`src/rtl/car_fleet_if.sv`:
```
// rtl/car_fleet_if.sv - control inputs and car position outputs of the car_fleet engine
interface car_fleet_if #(
  parameter int NUM_AI = 3,
  parameter int X_W    = 10,
  parameter int Y_W    = 9
);
  logic                    game_active;
  logic                    red_light;
  logic [1:0]              difficulty;
  logic [4*NUM_AI-1:0]     rand_val;
  logic                    move_up;
  logic                    move_down;
  logic                    move_forward;
  logic [X_W-1:0]          player_x;
  logic [Y_W-1:0]          player_y;
  logic [NUM_AI*X_W-1:0]   ai_x;
  logic [NUM_AI*Y_W-1:0]   ai_y;
  logic [NUM_AI:0]         finished;
  logic                    winner_valid;
  logic [2:0]              winner_id;
  logic                    violation;

  modport master (
    output game_active, red_light, difficulty, rand_val, move_up, move_down, move_forward,
    input  player_x, player_y, ai_x, ai_y, finished, winner_valid, winner_id, violation
  );

  modport slave (
    input  game_active, red_light, difficulty, rand_val, move_up, move_down, move_forward,
    output player_x, player_y, ai_x, ai_y, finished, winner_valid, winner_id, violation
  );
endinterface

```
`src/rtl/car_fleet.sv`:
```
// rtl/car_fleet.sv - player and AI car position engine with finish and winner tracking
module car_fleet #(
  parameter int NUM_AI      = 3,
  parameter int X_W         = 10,
  parameter int Y_W         = 9,
  parameter int START_X     = 50,
  parameter int START_Y0    = 120,
  parameter int LANE_PITCH  = 100,
  parameter int PLAYER_DIV  = 2_500_000,
  parameter int AI_DIV      = 5_000_000,
  parameter int PLAYER_STEP = 5,
  parameter int AI_STEP     = 10,
  parameter int LAT_STEP    = 5,
  parameter int X_MAX       = 600,
  parameter int Y_MIN       = 50,
  parameter int Y_MAX       = 430,
  parameter int FINISH_X    = 580
) (
  input  logic       clk,
  input  logic       reset,
  car_fleet_if.slave bus
);
  localparam logic [1:0] IDLE   = 2'd0;
  localparam logic [1:0] RACING = 2'd1;
  localparam logic [1:0] DONE   = 2'd2;

  localparam int PCW = (PLAYER_DIV > 1) ? $clog2(PLAYER_DIV) : 1;
  localparam int ACW = (AI_DIV > 1) ? $clog2(AI_DIV) : 1;
  localparam int XEW = X_W + 1;
  localparam int YEW = Y_W + 1;

  localparam logic [PCW-1:0] P_LAST   = PCW'(PLAYER_DIV - 1);
  localparam logic [ACW-1:0] A_LAST   = ACW'(AI_DIV - 1);
  localparam logic [X_W-1:0] XS       = X_W'(START_X);
  localparam logic [Y_W-1:0] YS0      = Y_W'(START_Y0);
  localparam logic [X_W:0]   XMAX_E   = XEW'(X_MAX);
  localparam logic [X_W:0]   XFIN_E   = XEW'(FINISH_X);
  localparam logic [X_W:0]   P_STEP_E = XEW'(PLAYER_STEP);
  localparam logic [X_W:0]   A_STEP_E = XEW'(AI_STEP);
  localparam logic [Y_W:0]   YMIN_E   = YEW'(Y_MIN);
  localparam logic [Y_W:0]   YMAX_E   = YEW'(Y_MAX);
  localparam logic [Y_W:0]   LAT_E    = YEW'(LAT_STEP);

  // Forward move, summed one bit wider so the clamp sees the true value.
  function automatic logic [X_W-1:0] x_fwd(input logic [X_W-1:0] x, input logic [X_W:0] step);
    logic [X_W:0] s;
    s = {1'b0, x} + step;
    return (s > XMAX_E) ? XMAX_E[X_W-1:0] : s[X_W-1:0];
  endfunction

  // Lateral move; up and down together cancel out.
  function automatic logic [Y_W-1:0] y_lat(input logic [Y_W-1:0] y, input logic up, input logic dn);
    logic [Y_W-1:0] r;
    r = y;
    if (up && !dn)
      r = ({1'b0, y} < YMIN_E + LAT_E) ? YMIN_E[Y_W-1:0] : y - LAT_E[Y_W-1:0];
    else if (dn && !up)
      r = ({1'b0, y} + LAT_E > YMAX_E) ? YMAX_E[Y_W-1:0] : y + LAT_E[Y_W-1:0];
    return r;
  endfunction

  function automatic logic [Y_W-1:0] ai_start_y(input int i);
    return Y_W'(START_Y0 + (i + 1) * LANE_PITCH);
  endfunction

  logic [1:0]     state;
  logic           ga_q;
  logic [1:0]     diff_q;
  logic [PCW-1:0] pcnt;
  logic [ACW-1:0] acnt;
  logic [X_W-1:0] px, px_n;
  logic [Y_W-1:0] py, py_n;
  logic [X_W-1:0] ax [NUM_AI];
  logic [X_W-1:0] ax_n [NUM_AI];
  logic [Y_W-1:0] ay [NUM_AI];
  logic [Y_W-1:0] ay_n [NUM_AI];
  logic [NUM_AI:0] finished, fin_n, hit;
  logic           winner_valid, win_n, violation, viol_n;
  logic [2:0]     winner_id, win_id_n;
  logic [3:0]     nib;
  logic           fwd_en;
  logic           p_tick, a_tick;

  assign p_tick = (state == RACING) && (pcnt == P_LAST);
  assign a_tick = (state == RACING) && (acnt == A_LAST);

  // Next positions for this cycle's ticks, plus finish and winner resolution.
  always_comb begin
    px_n   = px;
    py_n   = py;
    viol_n = 1'b0;
    nib    = 4'd0;
    fwd_en = 1'b0;
    if (p_tick) begin
      if (bus.red_light && bus.move_forward) begin
        px_n   = XS;
        viol_n = 1'b1;
      end else begin
        if (bus.move_forward) px_n = x_fwd(px, P_STEP_E);
        py_n = y_lat(py, bus.move_up, bus.move_down);
      end
    end
    for (int i = 0; i < NUM_AI; i++) begin
      ax_n[i] = ax[i];
      ay_n[i] = ay[i];
      nib = bus.rand_val[4*i +: 4];
      case (diff_q)
        2'd0:    fwd_en = &nib[1:0];
        2'd1:    fwd_en = nib[1];
        2'd2:    fwd_en = |nib[1:0];
        default: fwd_en = 1'b1;
      endcase
      if (a_tick) begin
        if (fwd_en && !bus.red_light) ax_n[i] = x_fwd(ax[i], A_STEP_E);
        ay_n[i] = y_lat(ay[i], nib[2], nib[3]);
      end
    end
    hit    = '0;
    hit[0] = ({1'b0, px_n} >= XFIN_E);
    for (int i = 0; i < NUM_AI; i++) hit[i+1] = ({1'b0, ax_n[i]} >= XFIN_E);
    fin_n    = finished | ((p_tick || a_tick) ? hit : '0);
    win_n    = (p_tick || a_tick) && (|fin_n);
    win_id_n = 3'd0;
    for (int k = NUM_AI; k >= 0; k--) if (fin_n[k]) win_id_n = 3'(k);
  end

  // Round FSM, tick counters and all registered car state.
  always_ff @(posedge clk or negedge reset) begin
    if (!reset) begin
      state        <= IDLE;
      ga_q         <= 1'b0;
      diff_q       <= 2'd0;
      pcnt         <= '0;
      acnt         <= '0;
      px           <= XS;
      py           <= YS0;
      finished     <= '0;
      winner_valid <= 1'b0;
      winner_id    <= 3'd0;
      violation    <= 1'b0;
      for (int i = 0; i < NUM_AI; i++) begin
        ax[i] <= XS;
        ay[i] <= ai_start_y(i);
      end
    end else begin
      ga_q      <= bus.game_active;
      violation <= 1'b0;
      case (state)
        IDLE: begin
          if (bus.game_active && !ga_q) begin
            state        <= RACING;
            diff_q       <= bus.difficulty;
            pcnt         <= '0;
            acnt         <= '0;
            px           <= XS;
            py           <= YS0;
            finished     <= '0;
            winner_valid <= 1'b0;
            winner_id    <= 3'd0;
            for (int i = 0; i < NUM_AI; i++) begin
              ax[i] <= XS;
              ay[i] <= ai_start_y(i);
            end
          end
        end
        RACING: begin
          if (!bus.game_active) begin
            state <= IDLE;
          end else begin
            pcnt      <= p_tick ? '0 : pcnt + 1'b1;
            acnt      <= a_tick ? '0 : acnt + 1'b1;
            px        <= px_n;
            py        <= py_n;
            violation <= viol_n;
            finished  <= fin_n;
            for (int i = 0; i < NUM_AI; i++) begin
              ax[i] <= ax_n[i];
              ay[i] <= ay_n[i];
            end
            if (win_n) begin
              winner_valid <= 1'b1;
              winner_id    <= win_id_n;
              state        <= DONE;
            end
          end
        end
        default: begin
          if (!bus.game_active) state <= IDLE;
        end
      endcase
    end
  end

  assign bus.player_x     = px;
  assign bus.player_y     = py;
  assign bus.finished     = finished;
  assign bus.winner_valid = winner_valid;
  assign bus.winner_id    = winner_id;
  assign bus.violation    = violation;

  for (genvar g = 0; g < NUM_AI; g++) begin : g_pack
    assign bus.ai_x[g*X_W +: X_W] = ax[g];
    assign bus.ai_y[g*Y_W +: Y_W] = ay[g];
  end
endmodule

```
`src/flat_wrapper.sv`:
```
// flat-port wrapper written by rule: the top's interface ports become plain ports
module car_fleet_flat 
#(
  parameter int NUM_AI      = 3,
  parameter int X_W         = 10,
  parameter int Y_W         = 9,
  parameter int START_X     = 50,
  parameter int START_Y0    = 120,
  parameter int LANE_PITCH  = 100,
  parameter int PLAYER_DIV  = 2_500_000,
  parameter int AI_DIV      = 5_000_000,
  parameter int PLAYER_STEP = 5,
  parameter int AI_STEP     = 10,
  parameter int LAT_STEP    = 5,
  parameter int X_MAX       = 600,
  parameter int Y_MIN       = 50,
  parameter int Y_MAX       = 430,
  parameter int FINISH_X    = 580
)
  (clk, reset, bus_game_active, bus_red_light, bus_difficulty, bus_rand_val, bus_move_up, bus_move_down, bus_move_forward, bus_player_x, bus_player_y, bus_ai_x, bus_ai_y, bus_finished, bus_winner_valid, bus_winner_id, bus_violation);
  car_fleet_if #(.NUM_AI(NUM_AI), .X_W(X_W), .Y_W(Y_W)) bus_i ();
  input  logic clk;
  input  logic reset;
  input wire logic [$bits(bus_i.game_active)-1:0] bus_game_active;
  input wire logic [$bits(bus_i.red_light)-1:0] bus_red_light;
  input wire logic [$bits(bus_i.difficulty)-1:0] bus_difficulty;
  input wire logic [$bits(bus_i.rand_val)-1:0] bus_rand_val;
  input wire logic [$bits(bus_i.move_up)-1:0] bus_move_up;
  input wire logic [$bits(bus_i.move_down)-1:0] bus_move_down;
  input wire logic [$bits(bus_i.move_forward)-1:0] bus_move_forward;
  output wire logic [$bits(bus_i.player_x)-1:0] bus_player_x;
  output wire logic [$bits(bus_i.player_y)-1:0] bus_player_y;
  output wire logic [$bits(bus_i.ai_x)-1:0] bus_ai_x;
  output wire logic [$bits(bus_i.ai_y)-1:0] bus_ai_y;
  output wire logic [$bits(bus_i.finished)-1:0] bus_finished;
  output wire logic [$bits(bus_i.winner_valid)-1:0] bus_winner_valid;
  output wire logic [$bits(bus_i.winner_id)-1:0] bus_winner_id;
  output wire logic [$bits(bus_i.violation)-1:0] bus_violation;
  assign bus_i.game_active = bus_game_active;
  assign bus_i.red_light = bus_red_light;
  assign bus_i.difficulty = bus_difficulty;
  assign bus_i.rand_val = bus_rand_val;
  assign bus_i.move_up = bus_move_up;
  assign bus_i.move_down = bus_move_down;
  assign bus_i.move_forward = bus_move_forward;
  assign bus_player_x = bus_i.player_x;
  assign bus_player_y = bus_i.player_y;
  assign bus_ai_x = bus_i.ai_x;
  assign bus_ai_y = bus_i.ai_y;
  assign bus_finished = bus_i.finished;
  assign bus_winner_valid = bus_i.winner_valid;
  assign bus_winner_id = bus_i.winner_id;
  assign bus_violation = bus_i.violation;
  car_fleet #(.NUM_AI(NUM_AI), .X_W(X_W), .Y_W(Y_W), .START_X(START_X), .START_Y0(START_Y0), .LANE_PITCH(LANE_PITCH), .PLAYER_DIV(PLAYER_DIV), .AI_DIV(AI_DIV), .PLAYER_STEP(PLAYER_STEP), .AI_STEP(AI_STEP), .LAT_STEP(LAT_STEP), .X_MAX(X_MAX), .Y_MIN(Y_MIN), .Y_MAX(Y_MAX), .FINISH_X(FINISH_X)) u_core (.clk(clk), .reset(reset), .bus(bus_i));
endmodule
```
`config.mk`:
```
export PLATFORM = asap7
export DESIGN_NAME = car_fleet_flat
export DESIGN_NICKNAME = d
export VERILOG_FILES = /design/src/rtl/car_fleet_if.sv /design/src/rtl/car_fleet.sv /design/src/flat_wrapper.sv
export SDC_FILE = /design/constraint.sdc
export NUM_CORES = 1
export LEC_CHECK = 0
export BUFFER_PORTS_ARGS = -buffer_cell BUFx2_ASAP7_75t_R
export CORE_ASPECT_RATIO = 0.8
export CORE_MARGIN = 1.2
export CORE_UTILIZATION = 45
export CORNER = TC
export DETAILED_ROUTE_END_ITERATION = 8
export GPL_ROUTABILITY_DRIVEN = 0
export PLACE_DENSITY = 0.65
export SYNTH_ARGS = -nofsm -noshare
export SYNTH_HDL_FRONTEND = slang
export SYNTH_SLANG_ARGS = --single-unit
```
`constraint.sdc`:
```
# times in ps, capacitances in fF
create_clock -name clk -period 565 [get_ports clk]
set_clock_uncertainty 15 [all_clocks]
set_input_delay 84.75 -clock clk [delete_from_list [all_inputs] [get_ports clk]]
set_output_delay 84.75 -clock clk [all_outputs]
set_load 5 [all_outputs]
```
==> results.md, run 1 <==
- Clock-pin slew was measured on the worst setup and hold paths at 15 ps.
- The number of pins exceeding their max-slew limit in the final report was 0.
- The routed wire length is 3470 um.
- The cell area after placement is 161 um^2.
- The number of buffers added by the clock tree synthesis step is 17.
- Headroom to the max-slew limit came out at 0.164.
- Counting distinct cell types in the post-synthesis netlist gives 40.
- Of the cells placed in the final design, the portion with a size suffix greater than 1 is 0.268.
- The flow ran to the end, and the final reports show no timing, DRC or antenna violations.
- The critical setup path kind is register to register.
- For this design the ratio of total power to cell area is 7100 nW/um^2.
- At the worst endpoint, the arrival time is 582 ps.
- Setup violations remaining at the end of the flow were counted as 0.
- The count of buffers inserted at the top-level ports is 104.
- The wire length on M2 is 1430 um.
- The portion of synthesized cell area occupied by the leading cell type is 0.345.
- The number of nets in the final layout is 1,406.
- The area of the core is 321 um^2.
- Sorting the synthesized cells by how often they occur yields INVx1_ASAP7_75t_R, DFFASRHQNx1_ASAP7_75t_R, AO21x1_ASAP7_75t_R.
- The sort of element at the start of the critical path is a register.
- The number of DRC markers after the initial detailed-route iteration is 353.
- The share of the core filled with cells is 0.518.
- The highest fanout seen on the critical path is 7.
- After synthesis, the cell types taking the most area are DFFASRHQNx1_ASAP7_75t_R, AO21x1_ASAP7_75t_R, OR3x1_ASAP7_75t_R.
- The routed length per instance is 2.29 um.
- Measured along the y axis, the die boundary spans 18.6 um.
- The register bit total from synthesis is 134.
- The M4 wire length is 370 um.
- The number of buffers inserted by post-CTS setup repair is 0.
- Counting every instance in the synthesized netlist gives 1,175.
- The Yosys warning count is 1.
- Compared with the post-synthesis result, the final layout area differs by 13.0%.
- The number of search-and-repair iterations in the first detailed-routing pass is 4.
- For this configuration, the core starts out at a cell density of 0.458.
- The final hold violation count was 0.
- The root buffer cell chosen for the clock tree is BUFx4_ASAP7_75t_R.
- The count of nets left with antenna violations once routing finished came out at 0.
- The wire length of the first global-routing pass is 5460 um.
- The data required time of the worst path is 616 ps.
- The worst setup margin is 33.4 ps.
- The clock net in this run drives a total of 134 sinks.
- The floorplan has 59 rows.
- VDD sags by at most 2.92 mV.
- The per-instance average area after synthesis is 0.125 um^2.
- STA classifies the critical path endpoint as a register.
- Dividing the final minimum period by the clock period gives 0.941.
- The leading cell type by number of instances after synthesis is INVx1_ASAP7_75t_R.
- The die footprint is 420 um^2.
- After detailed routing, the number of remaining DRC violations is 0.
- For this block, the via count after detailed routing is 12,212.
- The share of synthesized area occupied by flip-flops and latches is 0.345.
- The via-per-instance ratio is 8.06.
- The CTS tree is built.
- The number of antenna diodes is 0.
- The transition at the pin with the smallest max-transition slack is 267 ps.
- The top flip-flop cell by instance count after synthesis is DFFASRHQNx1_ASAP7_75t_R.
- The H-tree level count is 4.
- The die width is 22.6 um.
- The tightest min-delay check is of the primary input to async pin type.
- In the global route stage, overall resource usage came out at 0.0986.
- The clock latency of the later-clocked register in the worst-skew pair is 87 ps.
- Summed over all instances, the cell type with the most area after synthesis is DFFASRHQNx1_ASAP7_75t_R.
- The worst path in the final design needs a cycle of 532 ps, including I/O delays and setup.
- Summed over all nets, the half-perimeter wirelength after detailed placement is 2520 um.
- Across the run, the number of max-cap violations was 0.
- The number of top-level pins is 106.
- The area of the mapped netlist is 147 um^2.
- In this run the static leakage power is 134 nW.
- The number of global-route vias before repair is 10,563.
- Wire segments on M3 add up to 1580 um in the final route.
- The maximum achievable frequency is 1.88 GHz.
- The top layer reached by signal wires is M5.
- The clock passes through at most 2 buffers.
- The setup total negative slack is 0 ps.
- Entering global routing, the biggest net connects 67 pins.
- The pre-CTS worst setup slack is 36.1 ps.
- The worst hold margin is 9.12 ps.
- In the synthesized netlist the async set-or-reset flop fraction comes to 1.00.
- Setup repair after global routing left no endpoint under its margin.
- The overall overflow remaining after global route is 0.
- Summing all non-filler instances in the final layout gives an area of 166 um^2.
==> layout make-up <==
cell class | count | area (um^2)
clock buffers | 23 | 4.56
clock inverters | 9 | 0.729
fillers | 1762 | 155
inverters | 145 | 6.34
multi-input cells | 823 | 84.6
flip-flops and latches | 134 | 50.8
well taps | 118 | 3.44
tie cells | 135 | 5.90
repair buffers | 129 | 9.80
==> path summary, 6_finish.rpt <==
path                                                  endpoint                           startpoint  cells after the start  slack [ps]
max reg2reg                u_core.bus.winner_id[1]$_DFFE_PN0P_          u_core.acnt[20]$_DFFE_PN0P_                     10          33
min                            u_core.bus.ai_x[12]$_DFFE_PN0P_                                reset                      2           9
min in group clk                         u_core.ga_q$_DFF_PN0_                      bus_game_active                      2          14
min reg2reg                u_core.bus.winner_valid$_DFFE_PN0P_  u_core.bus.winner_valid$_DFFE_PN0P_                      1          43
max                        u_core.bus.winner_id[1]$_DFFE_PN0P_          u_core.acnt[20]$_DFFE_PN0P_                     10          33
max in group asynchronous      u_core.bus.ai_y[17]$_DFFE_PN1P_                                reset                      3         343
==> placed cells by master, fill, tap and decap left out, drive strengths merged, types with 3 or more instances in the layout <==
master / instances
OAI22: 12
AO21: 119
NAND2: 74
AO22: 13
OA211: 25
AO221: 20
XOR2: 11
OR4: 26
AND4: 31
AOI22: 11
AND2: 59
AO32: 21
AOI21: 28
OA21: 53
OA22: 4
DFFASRHQN: 134
NAND3: 3
AND3: 67
OR5: 17
OAI21: 34
BUF: 152
AND5: 14
NOR2: 42
OR3: 75
TIEHI: 134
INV: 154
OR2: 34
XNOR2: 22
==> flip-flops by register name (all words and copies together) (netlist names), 4 cells and up <==
name                 count
u_core.pcnt             22
u_core.acnt             23
u_core.bus.finished      4
u_core.bus.player_y      9
u_core.bus.ai_y         27
u_core.bus.player_x     10
u_core.bus.ai_x         30
==> per-layer routing <==
metal | global-route usage | vias up
M3 | 0.181 | 843
M5 | 0.0222 | 0
M6 | 0 | 0
M4 | 0.0245 | 99
M2 | 0.257 | 6812
M1 | - | 4458
M7 | 0 | -
==> repair_timing <==
| action | in CTS | in global routing |
|---|---|---|
| gates resized for setup | 0 | 0 |
| hold endpoints to repair | 1 | 4 |
| hold buffers | 1 | 3 |
| endpoints found under the setup margin | 0 | 0 |
==> cells by family (layout without fill, tap and decap cells) <==
logic type,after synthesis,after routing,share of synthesized area
AOI/OAI and AO/OA,346,346,0.260
and+or+nand+nor,444,444,0.279
other,2,135,0.000595
xor gates and xnor gates,33,33,0.0361
buffers and inverters,216,306,0.0789
DFF,134,134,0.345
==> where the power goes <==
part           internal [W]  switching (W)  total, W
Clock              0.000173       0.000121  0.000294
Combinational      0.000247       0.000290  0.000538
Sequential         0.000259      0.0000898  0.000349
==> metrics by stage <==
| step | std cells | total power (W) |
|---|---|---|
| floorplan | 1308 | 0.000809 |
| detailed placement | 1480 | 0.000887 |
| finish | 1516 | 0.00118 |
| CTS | 1513 | 0.00118 |
| global route | 1516 | 0.00123 |
| global placement | 1480 | 0.000885 |
==> critical path, cell delays in order (launching register included) <==
cell and delay, ps:
DFFASRHQNx1_ASAP7_75t_R 78, AND4x1_ASAP7_75t_R 38, AND5x1_ASAP7_75t_R 48, AND5x1_ASAP7_75t_R 67, AND3x1_ASAP7_75t_R 38, XNOR2x2_ASAP7_75t_R 37
OR4x1_ASAP7_75t_R 39, AO221x1_ASAP7_75t_R 38, OR4x1_ASAP7_75t_R 46, NAND2x1_ASAP7_75t_R 28, AO33x2_ASAP7_75t_R 35
No activity file was read; power rests on OpenSTA's default activity.
==> run 2: changes to the inputs <==
--- a/config.mk
+++ b/config.mk
@@ -8,11 +8,12 @@
 export BUFFER_PORTS_ARGS = -buffer_cell BUFx2_ASAP7_75t_R
 export CORE_ASPECT_RATIO = 0.8
 export CORE_MARGIN = 1.2
-export CORE_UTILIZATION = 45
+export CORE_UTILIZATION = 57
 export CORNER = TC
 export DETAILED_ROUTE_END_ITERATION = 8
 export GPL_ROUTABILITY_DRIVEN = 0
-export PLACE_DENSITY = 0.65
+export PLACE_DENSITY = 0.79
+export SETUP_SLACK_MARGIN = 40.0
 export SYNTH_ARGS = -nofsm -noshare
 export SYNTH_HDL_FRONTEND = slang
 export SYNTH_SLANG_ARGS = --single-unit
==> constraint.sdc (replaced) <==
# times in ps, capacitances in fF
create_clock -name clk -period 660 [get_ports clk]
set_clock_uncertainty 15 [all_clocks]
set_input_delay 99 -clock clk [delete_from_list [all_inputs] [get_ports clk]]
set_output_delay 99 -clock clk [all_outputs]
set_load 5 [all_outputs]
==> results.md, run 2 (synthesis gave the netlist of run 1 again) <==
- The run finished with clean final reports.
- The initial core utilization is 0.586 (+0.128).
- The maximum achievable frequency is 1.83 GHz (-2.6%).
- Tracing the worst setup path back leads to its startpoint at u_core.pcnt[0]$_DFFE_PN0P_.
- The number of pins exceeding their max-slew limit in the final report is 0 (unchanged).
- The floorplan die height came to 16.8 um (-9.7%).
- In the layout the commonest cells are INVx1_ASAP7_75t_R, DFFASRHQNx1_ASAP7_75t_R, TIEHIx1_ASAP7_75t_R, AO21x1_ASAP7_75t_R, BUFx2_ASAP7_75t_R.
- The area growth from synthesis to final layout is 11.9%.
- The portion of the clock cycle consumed by the worst path in the final layout was 0.827 (-0.114).
- The worst register-to-register path ends at u_core.pcnt[21]$_DFFE_PN0P_.
- The routed wire length is 3240 um (-6.5%).
- The CTS tree is built.
- The net switching power figure came to 0.000416 W (-17%).
- The number of buffers inserted by post-CTS setup repair is 0 (unchanged).
- The CTS sink count is 134 (unchanged).
- The worst register-to-register path begins at u_core.pcnt[0]$_DFFE_PN0P_.
- The number of DRC markers after the initial detailed-route iteration is 371 (+5.1%).
- The worst setup margin came to 114 ps (+80.7 ps).
- The die footprint is 341 um^2 (-19%).
- The number of filler instances in the final layout was 1,372 (-22%).
- The number of antenna diodes is 0 (unchanged).
- The flip-flop count of the largest register after layout is 30 (unchanged).
- The number of maximum-capacitance violations is 0 (unchanged).
- The share of total power in combinational logic is 0.445 (-0.010).
- The M4 wire length is 455 um (+23%).
- The critical setup path kind is register to register.
- The data required time of the worst path came to 709 ps (+94 ps).
- The area of the core is 251 um^2 (-22%).
- The worst path arrival time is 595 ps (+13 ps).
- The pre-CTS worst setup slack came to 92.1 ps (+55.9 ps).
- The via-per-instance ratio was 8.19 (+1.7%).
- The highest fanout seen on the critical path is 8 (+1).
- The number of global-route vias before repair is 10,274 (-2.7%).
- The power density over the cells is 6140 nW/um^2 (-14%).
- The number of remaining DRC errors is 0 (unchanged).
- The deepest clock path buffer count was 2 (unchanged).
- The count of buffers inserted at the top-level ports came to 104 (unchanged).
- The share of total power in sequential cells is 0.297 (+0.002).
- The part of the total power dissipated in the clock network came to 0.258 (+0.009).
- The worst reg-to-reg path cell count is 10 (unchanged).
- The worst hold margin is 11.4 ps (+2.27 ps).
- The number of nets in the final layout is 1,388 (-1.3%).
- The maximum number of pins on one net before global-route repair is 76 (+13%).
- The post-route minimum period is 546 ps (+14.3 ps).
- The clock slew at the register clock pins of the worst setup and hold paths came to 15 ps (about the same).
- The root buffer selected by CTS is BUFx4_ASAP7_75t_R.
- The overall overflow remaining after global route is 0 (unchanged).
- The H-tree level count is 4 (unchanged).
- The clock latency of the later-clocked register in the worst-skew pair was 87 ps (about the same).
- The cell area after placement is 159 um^2 (-0.98%).
- The setup violation total in the final timing report was 0 (unchanged).
- The wire length on M2 is 1210 um (-15%).
- The standard-cell row count was 52 (-12%).
- The leading cell type in the layout, fill and taps excluded is INVx1_ASAP7_75t_R.
- The fraction of final layout cells sized beyond drive strength 1 is 0.258 (-0.00955).
- The detailed-route via count is 12,158 (-0.44%).
- The net switching fraction of the power is 0.412 (-0.0122).
- The die width is 20.4 um (-10%).
- The total power consumption of the routed design came to 0.00101 W (-14%).
- The max-slew headroom at the worst pin came to 0.224 (+0.0598).
- The type of the most critical hold path is primary input to register.
- The critical path ends at u_core.pcnt[21]$_DFFE_PN0P_.
- The transition at the pin with the smallest max-transition slack is 248 ps (-19.1 ps).
- The number of top-level pins is 106 (unchanged).
- The number of search-and-repair iterations in the first detailed-routing pass is 4 (unchanged).
- The maximum VDD drop was 2.04 mV (-30%).
- The final design area excluding fillers is 165 um^2 (-0.97%).
- The number of gates given a new drive strength after cts is 0 (unchanged).
- The sort of element at the start of the critical path is a register.
- The internal power consumption was 0.000593 W (-13%).
- The M3 wire length came to 1510 um (-4.9%).
- Setup repair after global routing left no endpoint under its margin.
- The number of cells traversed by the worst hold path is 1.
- The static leakage is 132 nW (-1.4%).
- The setup total negative slack was 0 ps (unchanged).
- The number of buffers added by the clock tree synthesis step is 17 (unchanged).
- The routed length per instance is 2.19 um (-4.5%).
- The aggregate global-route resource usage was 0.113 (+0.0143).
- The count of antenna-violating nets left after detailed routing is 0 (unchanged).
- The final HPWL from detailed placement is 2340 um (-6.8%).
- The wire length of the first global-routing pass was 5130 um (-6.1%).
- The final hold violation count is 0 (unchanged).
- The kind of end point of the critical path is a register.
- The quantity of hold-fixing buffers added after cts is 0 (-1).
- The register-to-register setup slack was 114 ps (+81 ps).
-- run 2: cell count changes in the layout (fill, tap and decap cells not counted), sizes merged --
cell  previous run  this run
INV            154       149
BUF            152       139
-- run 2: how the worst min path moves through the flow --
stage	startpoint	end	slack [ps]
after detailed placement	u_core.bus.winner_valid$_DFFE_PN0P_	u_core.bus.winner_valid$_DFFE_PN0P_	45
after floorplan	u_core.bus.winner_valid$_DFFE_PN0P_	u_core.bus.winner_valid$_DFFE_PN0P_	41
after global routing	bus_game_active	u_core.ga_q$_DFF_PN0_	7
final	bus_game_active	u_core.ga_q$_DFF_PN0_	11
after global placement	u_core.bus.ai_x[10]$_DFFE_PN0P_	u_core.bus.ai_x[10]$_DFFE_PN0P_	44
after CTS	bus_game_active	u_core.ga_q$_DFF_PN0_	8
-- run 2: metal layers --
layer | share of wire | track usage | up-vias
M3 | 0.46 | 0.208 | 1007
M1 | - | - | 4423
M5 | 0.021 | 0.0225 | 0
M4 | 0.14 | 0.0312 | 86
M7 | 0 | 0 | -
M6 | 0 | 0 | 0
M2 | 0.37 | 0.294 | 6642
-- run 2: through the flow --
step,instances,util
2_1_floorplan,1308,-
3_3_place_gp,1452,0.634
6_report,1484,0.656
5_1_grt,1484,0.656
3_5_place_dp,1452,0.634
4_1_cts,1484,0.656
-- run 2: worst max-delay path, stage by stage (launching register included) --
cell and delay, ps:
DFFASRHQNx1_ASAP7_75t_R 89, OR5x1_ASAP7_75t_R 69, OR3x1_ASAP7_75t_R 50, OR5x1_ASAP7_75t_R 63, OR3x1_ASAP7_75t_R 44, OR3x1_ASAP7_75t_R 44, OR2x2_ASAP7_75t_R 32, OR3x1_ASAP7_75t_R 37
OR2x2_ASAP7_75t_R 29, XOR2x2_ASAP7_75t_R 33, AND2x2_ASAP7_75t_R 19
-- run 2: power groups by stage --
stage          Combinational (W)  Clock (W)  Sequential (W)
2_1_floorplan           0.000443          0        0.000249
3_3_place_gp            0.000444          0        0.000302
3_5_place_dp            0.000447          0        0.000302
4_1_cts                 0.000448   0.000262        0.000300
5_1_grt                 0.000470   0.000270        0.000305
6_report                0.000449   0.000260        0.000300
-- run 2: final cells by class --
class                   count  area (um^2)  area share
clock buffers              28         5.26      0.0320
clock inverters             4        0.292     0.00177
inverters                 145         6.34      0.0385
multi-input cells         823         84.6       0.514
flip-flops and latches    134         50.8       0.309
well taps                 104         3.03      0.0184
tie cells                 135         5.90      0.0359
repair buffers            111         8.34      0.0507
==> run 3: changes to the inputs <==
==> constraint.sdc (replaced) <==
# times in ps, capacitances in fF
create_clock -name clk -period 535 [get_ports clk]
set_clock_uncertainty 15 [all_clocks]
set_input_delay 80.25 -clock clk [delete_from_list [all_inputs] [get_ports clk]]
set_output_delay 80.25 -clock clk [all_outputs]
set_load 5 [all_outputs]
==> results.md, run 3 (synthesis gave the netlist of run 1 again) <==
- The start point of the worst min-delay path is bus_game_active.
- The worst hold margin is 5.72 ps (-5.67 ps).
- The number of DRC markers after the initial detailed-route iteration is 370 (-0.27%).
- The combined flip-flop and latch cell area is 50.8 um^2 (unchanged).
- The leading cell type in the layout, fill and taps excluded is INVx1_ASAP7_75t_R.
- The CTS sink count came to 134 (unchanged).
- Setup repair after global routing could not meet its margin everywhere.
- The worst setup path is captured at a register.
- The wire length of the first global-routing pass is 5330 um (+3.9%).
- The area growth from synthesis to final layout is 14.4%.
- The number of top-level pins is 106 (unchanged).
- The number of maximum-capacitance violations was 0 (unchanged).
- The M4 wire length is 516 um (+13%).
- The transition at the pin with the smallest max-transition slack is 232 ps (-16.6 ps).
- The pre-CTS worst setup slack is 22.3 ps (-69.7 ps).
- The H-tree level count is 4 (unchanged).
- The post-route minimum period is 490 ps (-56.2 ps).
- The run finished with clean final reports.
- The maximum VDD drop is 2.53 mV (+24%).
- The routed length per instance is 2.22 um (+1.6%).
- The final cell count without fillers is 1,530 (+3.1%).
- The tightest min-delay check is of the primary input to register type.
- The CTS tree is built.
- The number of antenna diodes was 0 (unchanged).
- The number of remaining DRC errors is 0 (unchanged).
- The setup violation total in the final timing report is 0 (unchanged).
- The cell area after placement is 161 um^2 (+1.0%).
- The deepest clock path buffer count is 2 (unchanged).
- Leaving out fill and tap cells, the most frequent cells in the layout are INVx1_ASAP7_75t_R, DFFASRHQNx1_ASAP7_75t_R, TIEHIx1_ASAP7_75t_R, AO21x1_ASAP7_75t_R, BUFx2_ASAP7_75t_R.
- The static leakage is 140 nW (+5.5%).
- The final hold violation count is 0 (unchanged).
- The worst register-to-register path ends at u_core.pcnt[21]$_DFFE_PN0P_.
- The count of antenna-violating nets left after detailed routing is 0 (unchanged).
- The number of cells after detailed placement is 1,469 (+1.2%).
- The register-to-register setup slack came to 45 ps (-69 ps).
- The number of cells traversed by the worst hold path is 2 (+1).
- The highest fanout seen on the critical path was 6 (-2).
- The M3 wire length is 1590 um (+5.3%).
- The sort of element at the start of the critical path is a register.
- The floorplan die height came to 16.8 um (unchanged).
- The number of filler instances in the final layout was 1,335 (-2.7%).
- The wire length on M2 is 1210 um (about the same).
- The power density over the cells is 7330 nW/um^2 (+19%).
- The standard-cell row count came to 52 (unchanged).
- The setup total negative slack is 0 ps (unchanged).
- The overall overflow remaining after global route is 0 (unchanged).
- The via-per-instance ratio came to 8.14 (-0.61%).
- Clock tree synthesis selected as its root buffer the cell BUFx4_ASAP7_75t_R.
- The area of the core is 251 um^2 (unchanged).
- The maximum achievable frequency is 2.04 GHz (+11%).
- The flip-flop count of the largest register after layout is 30 (unchanged).
- The routed wire length is 3400 um (+4.7%).
- The reg-to-reg startpoint is u_core.pcnt[4]$_DFFE_PN0P_.
- The final HPWL from detailed placement is 2470 um (+5.5%).
- The number of global-route vias before repair is 10,615 (+3.3%).
- The number of buffers added by the clock tree synthesis step is 17 (unchanged).
- The count of buffers inserted at the top-level ports came to 104 (unchanged).
- The fraction of final layout cells sized beyond drive strength 1 is 0.284 (+0.0260).
- The maximum number of pins on one net before global-route repair was 55 (-28%).
- The worst path arrival time is 541 ps (-54 ps).
- The worst setup margin was 45.3 ps (-68.8 ps).
- The die width is 20.4 um (unchanged).
- The footprint of the multi-input gates is 85.0 um^2 (+0.43%).
- The initial core utilization is 0.586 (unchanged).
- The clock slew at the register clock pins of the worst setup and hold paths is 16 ps (+2 ps).
- The data required time of the worst path was 586 ps (-123 ps).
- The number of nets in the final layout was 1,434 (+3.3%).
- The capture endpoint of the worst hold path is u_core.ga_q$_DFF_PN0_.
- The detailed-route via count is 12,458 (+2.5%).
- The die footprint is 341 um^2 (unchanged).
- The clock latency of the later-clocked register in the worst-skew pair is 87 ps (about the same).
- The max-slew headroom at the worst pin was 0.276 (+0.0518).
- The critical setup path kind is register to register.
- The final design area excluding fillers came to 168 um^2 (+2.3%).
- The aggregate global-route resource usage is 0.118 (+0.00554).
- The worst reg-to-reg path cell count came to 10 (unchanged).
- The number of search-and-repair iterations in the first detailed-routing pass is 4 (unchanged).
- The portion of the clock cycle consumed by the worst path in the final layout was 0.915 (+0.0882).
- The number of pins exceeding their max-slew limit in the final report is 0 (unchanged).
-- run 3: cell count changes in the layout (fill, tap and decap cells not counted) --
cell | before | now
AND5x1_ASAP7_75t_R | 14 | 12
AND5x2_ASAP7_75t_R | 0 | 2
BUFx10_ASAP7_75t_R | 22 | 20
BUFx2_ASAP7_75t_R | 105 | 109
BUFx3_ASAP7_75t_R | 5 | 48
BUFx6f_ASAP7_75t_R | 2 | 0
BUFx8_ASAP7_75t_R | 3 | 0
INVx3_ASAP7_75t_R | 4 | 5
INVx4_ASAP7_75t_R | 0 | 3
INVx5_ASAP7_75t_R | 0 | 2
OR3x1_ASAP7_75t_R | 75 | 74
OR3x2_ASAP7_75t_R | 0 | 1
-- run 3: repair_timing --
action | CTS | global route
setup endpoints to repair | 8 | 8
pin swaps | 5 | 5
hold buffers | 4 | 0
gates resized for setup | 1 | 1
endpoints found under the hold margin | 6 | 0
setup buffers | 13 | 12
-- run 3: final cells by class --
type                    count  area share
clock buffers              22      0.0245
repair buffers            157      0.0731
multi-input cells         823       0.505
tie cells                 135      0.0351
inverters                 145      0.0377
well taps                 104      0.0180
flip-flops and latches    134       0.302
clock inverters            10     0.00494
-- run 3: critical path: stages, from the launching register on --
cell	delay, ps
DFFASRHQNx1_ASAP7_75t_R	64
OR5x1_ASAP7_75t_R	56
OR3x2_ASAP7_75t_R	47
OR5x1_ASAP7_75t_R	59
OR3x1_ASAP7_75t_R	41
OR3x1_ASAP7_75t_R	39
OR2x2_ASAP7_75t_R	31
OR3x1_ASAP7_75t_R	36
OR2x2_ASAP7_75t_R	29
XOR2x2_ASAP7_75t_R	32
AND2x2_ASAP7_75t_R	19
-- run 3: metal layers --
layer	vias to the layer above	share of wire	track usage
M1	4514	-	-
M7	-	0	0
M6	0	0	0
M2	6699	0.36	0.301
M5	0	0.024	0.0243
M4	106	0.15	0.0362
M3	1139	0.47	0.221
-- run 3: worst max-delay path by stage --
stage,from,to,slack (ps),cells past startpoint
2_1_floorplan,u_core.pcnt[1]$_DFFE_PN0P_,u_core.pcnt[21]$_DFFE_PN0P_,36,11
3_3_place_gp,bus_game_active,u_core.acnt[21]$_DFFE_PN0P_,28,11
3_5_place_dp,bus_game_active,u_core.acnt[21]$_DFFE_PN0P_,22,11
4_1_cts,u_core.pcnt[4]$_DFFE_PN0P_,u_core.pcnt[21]$_DFFE_PN0P_,40,10
5_1_grt,u_core.acnt[3]$_DFFE_PN0P_,u_core.acnt[21]$_DFFE_PN0P_,38,10
6_report,u_core.pcnt[4]$_DFFE_PN0P_,u_core.pcnt[21]$_DFFE_PN0P_,45,10
-- run 3: stage by stage --
step | power, W | utilization
floorplan | 0.000855 | -
finish | 0.00123 | 0.671
global placement | 0.000928 | 0.640
global route | 0.00127 | 0.671
CTS | 0.00123 | 0.666
detailed placement | 0.000934 | 0.640
-- run 3: power breakdown --
group          internal [W]  switching (W)
sequential         0.000273      0.0000927
combinational      0.000264       0.000309
clock              0.000166       0.000129
total              0.000703       0.000531
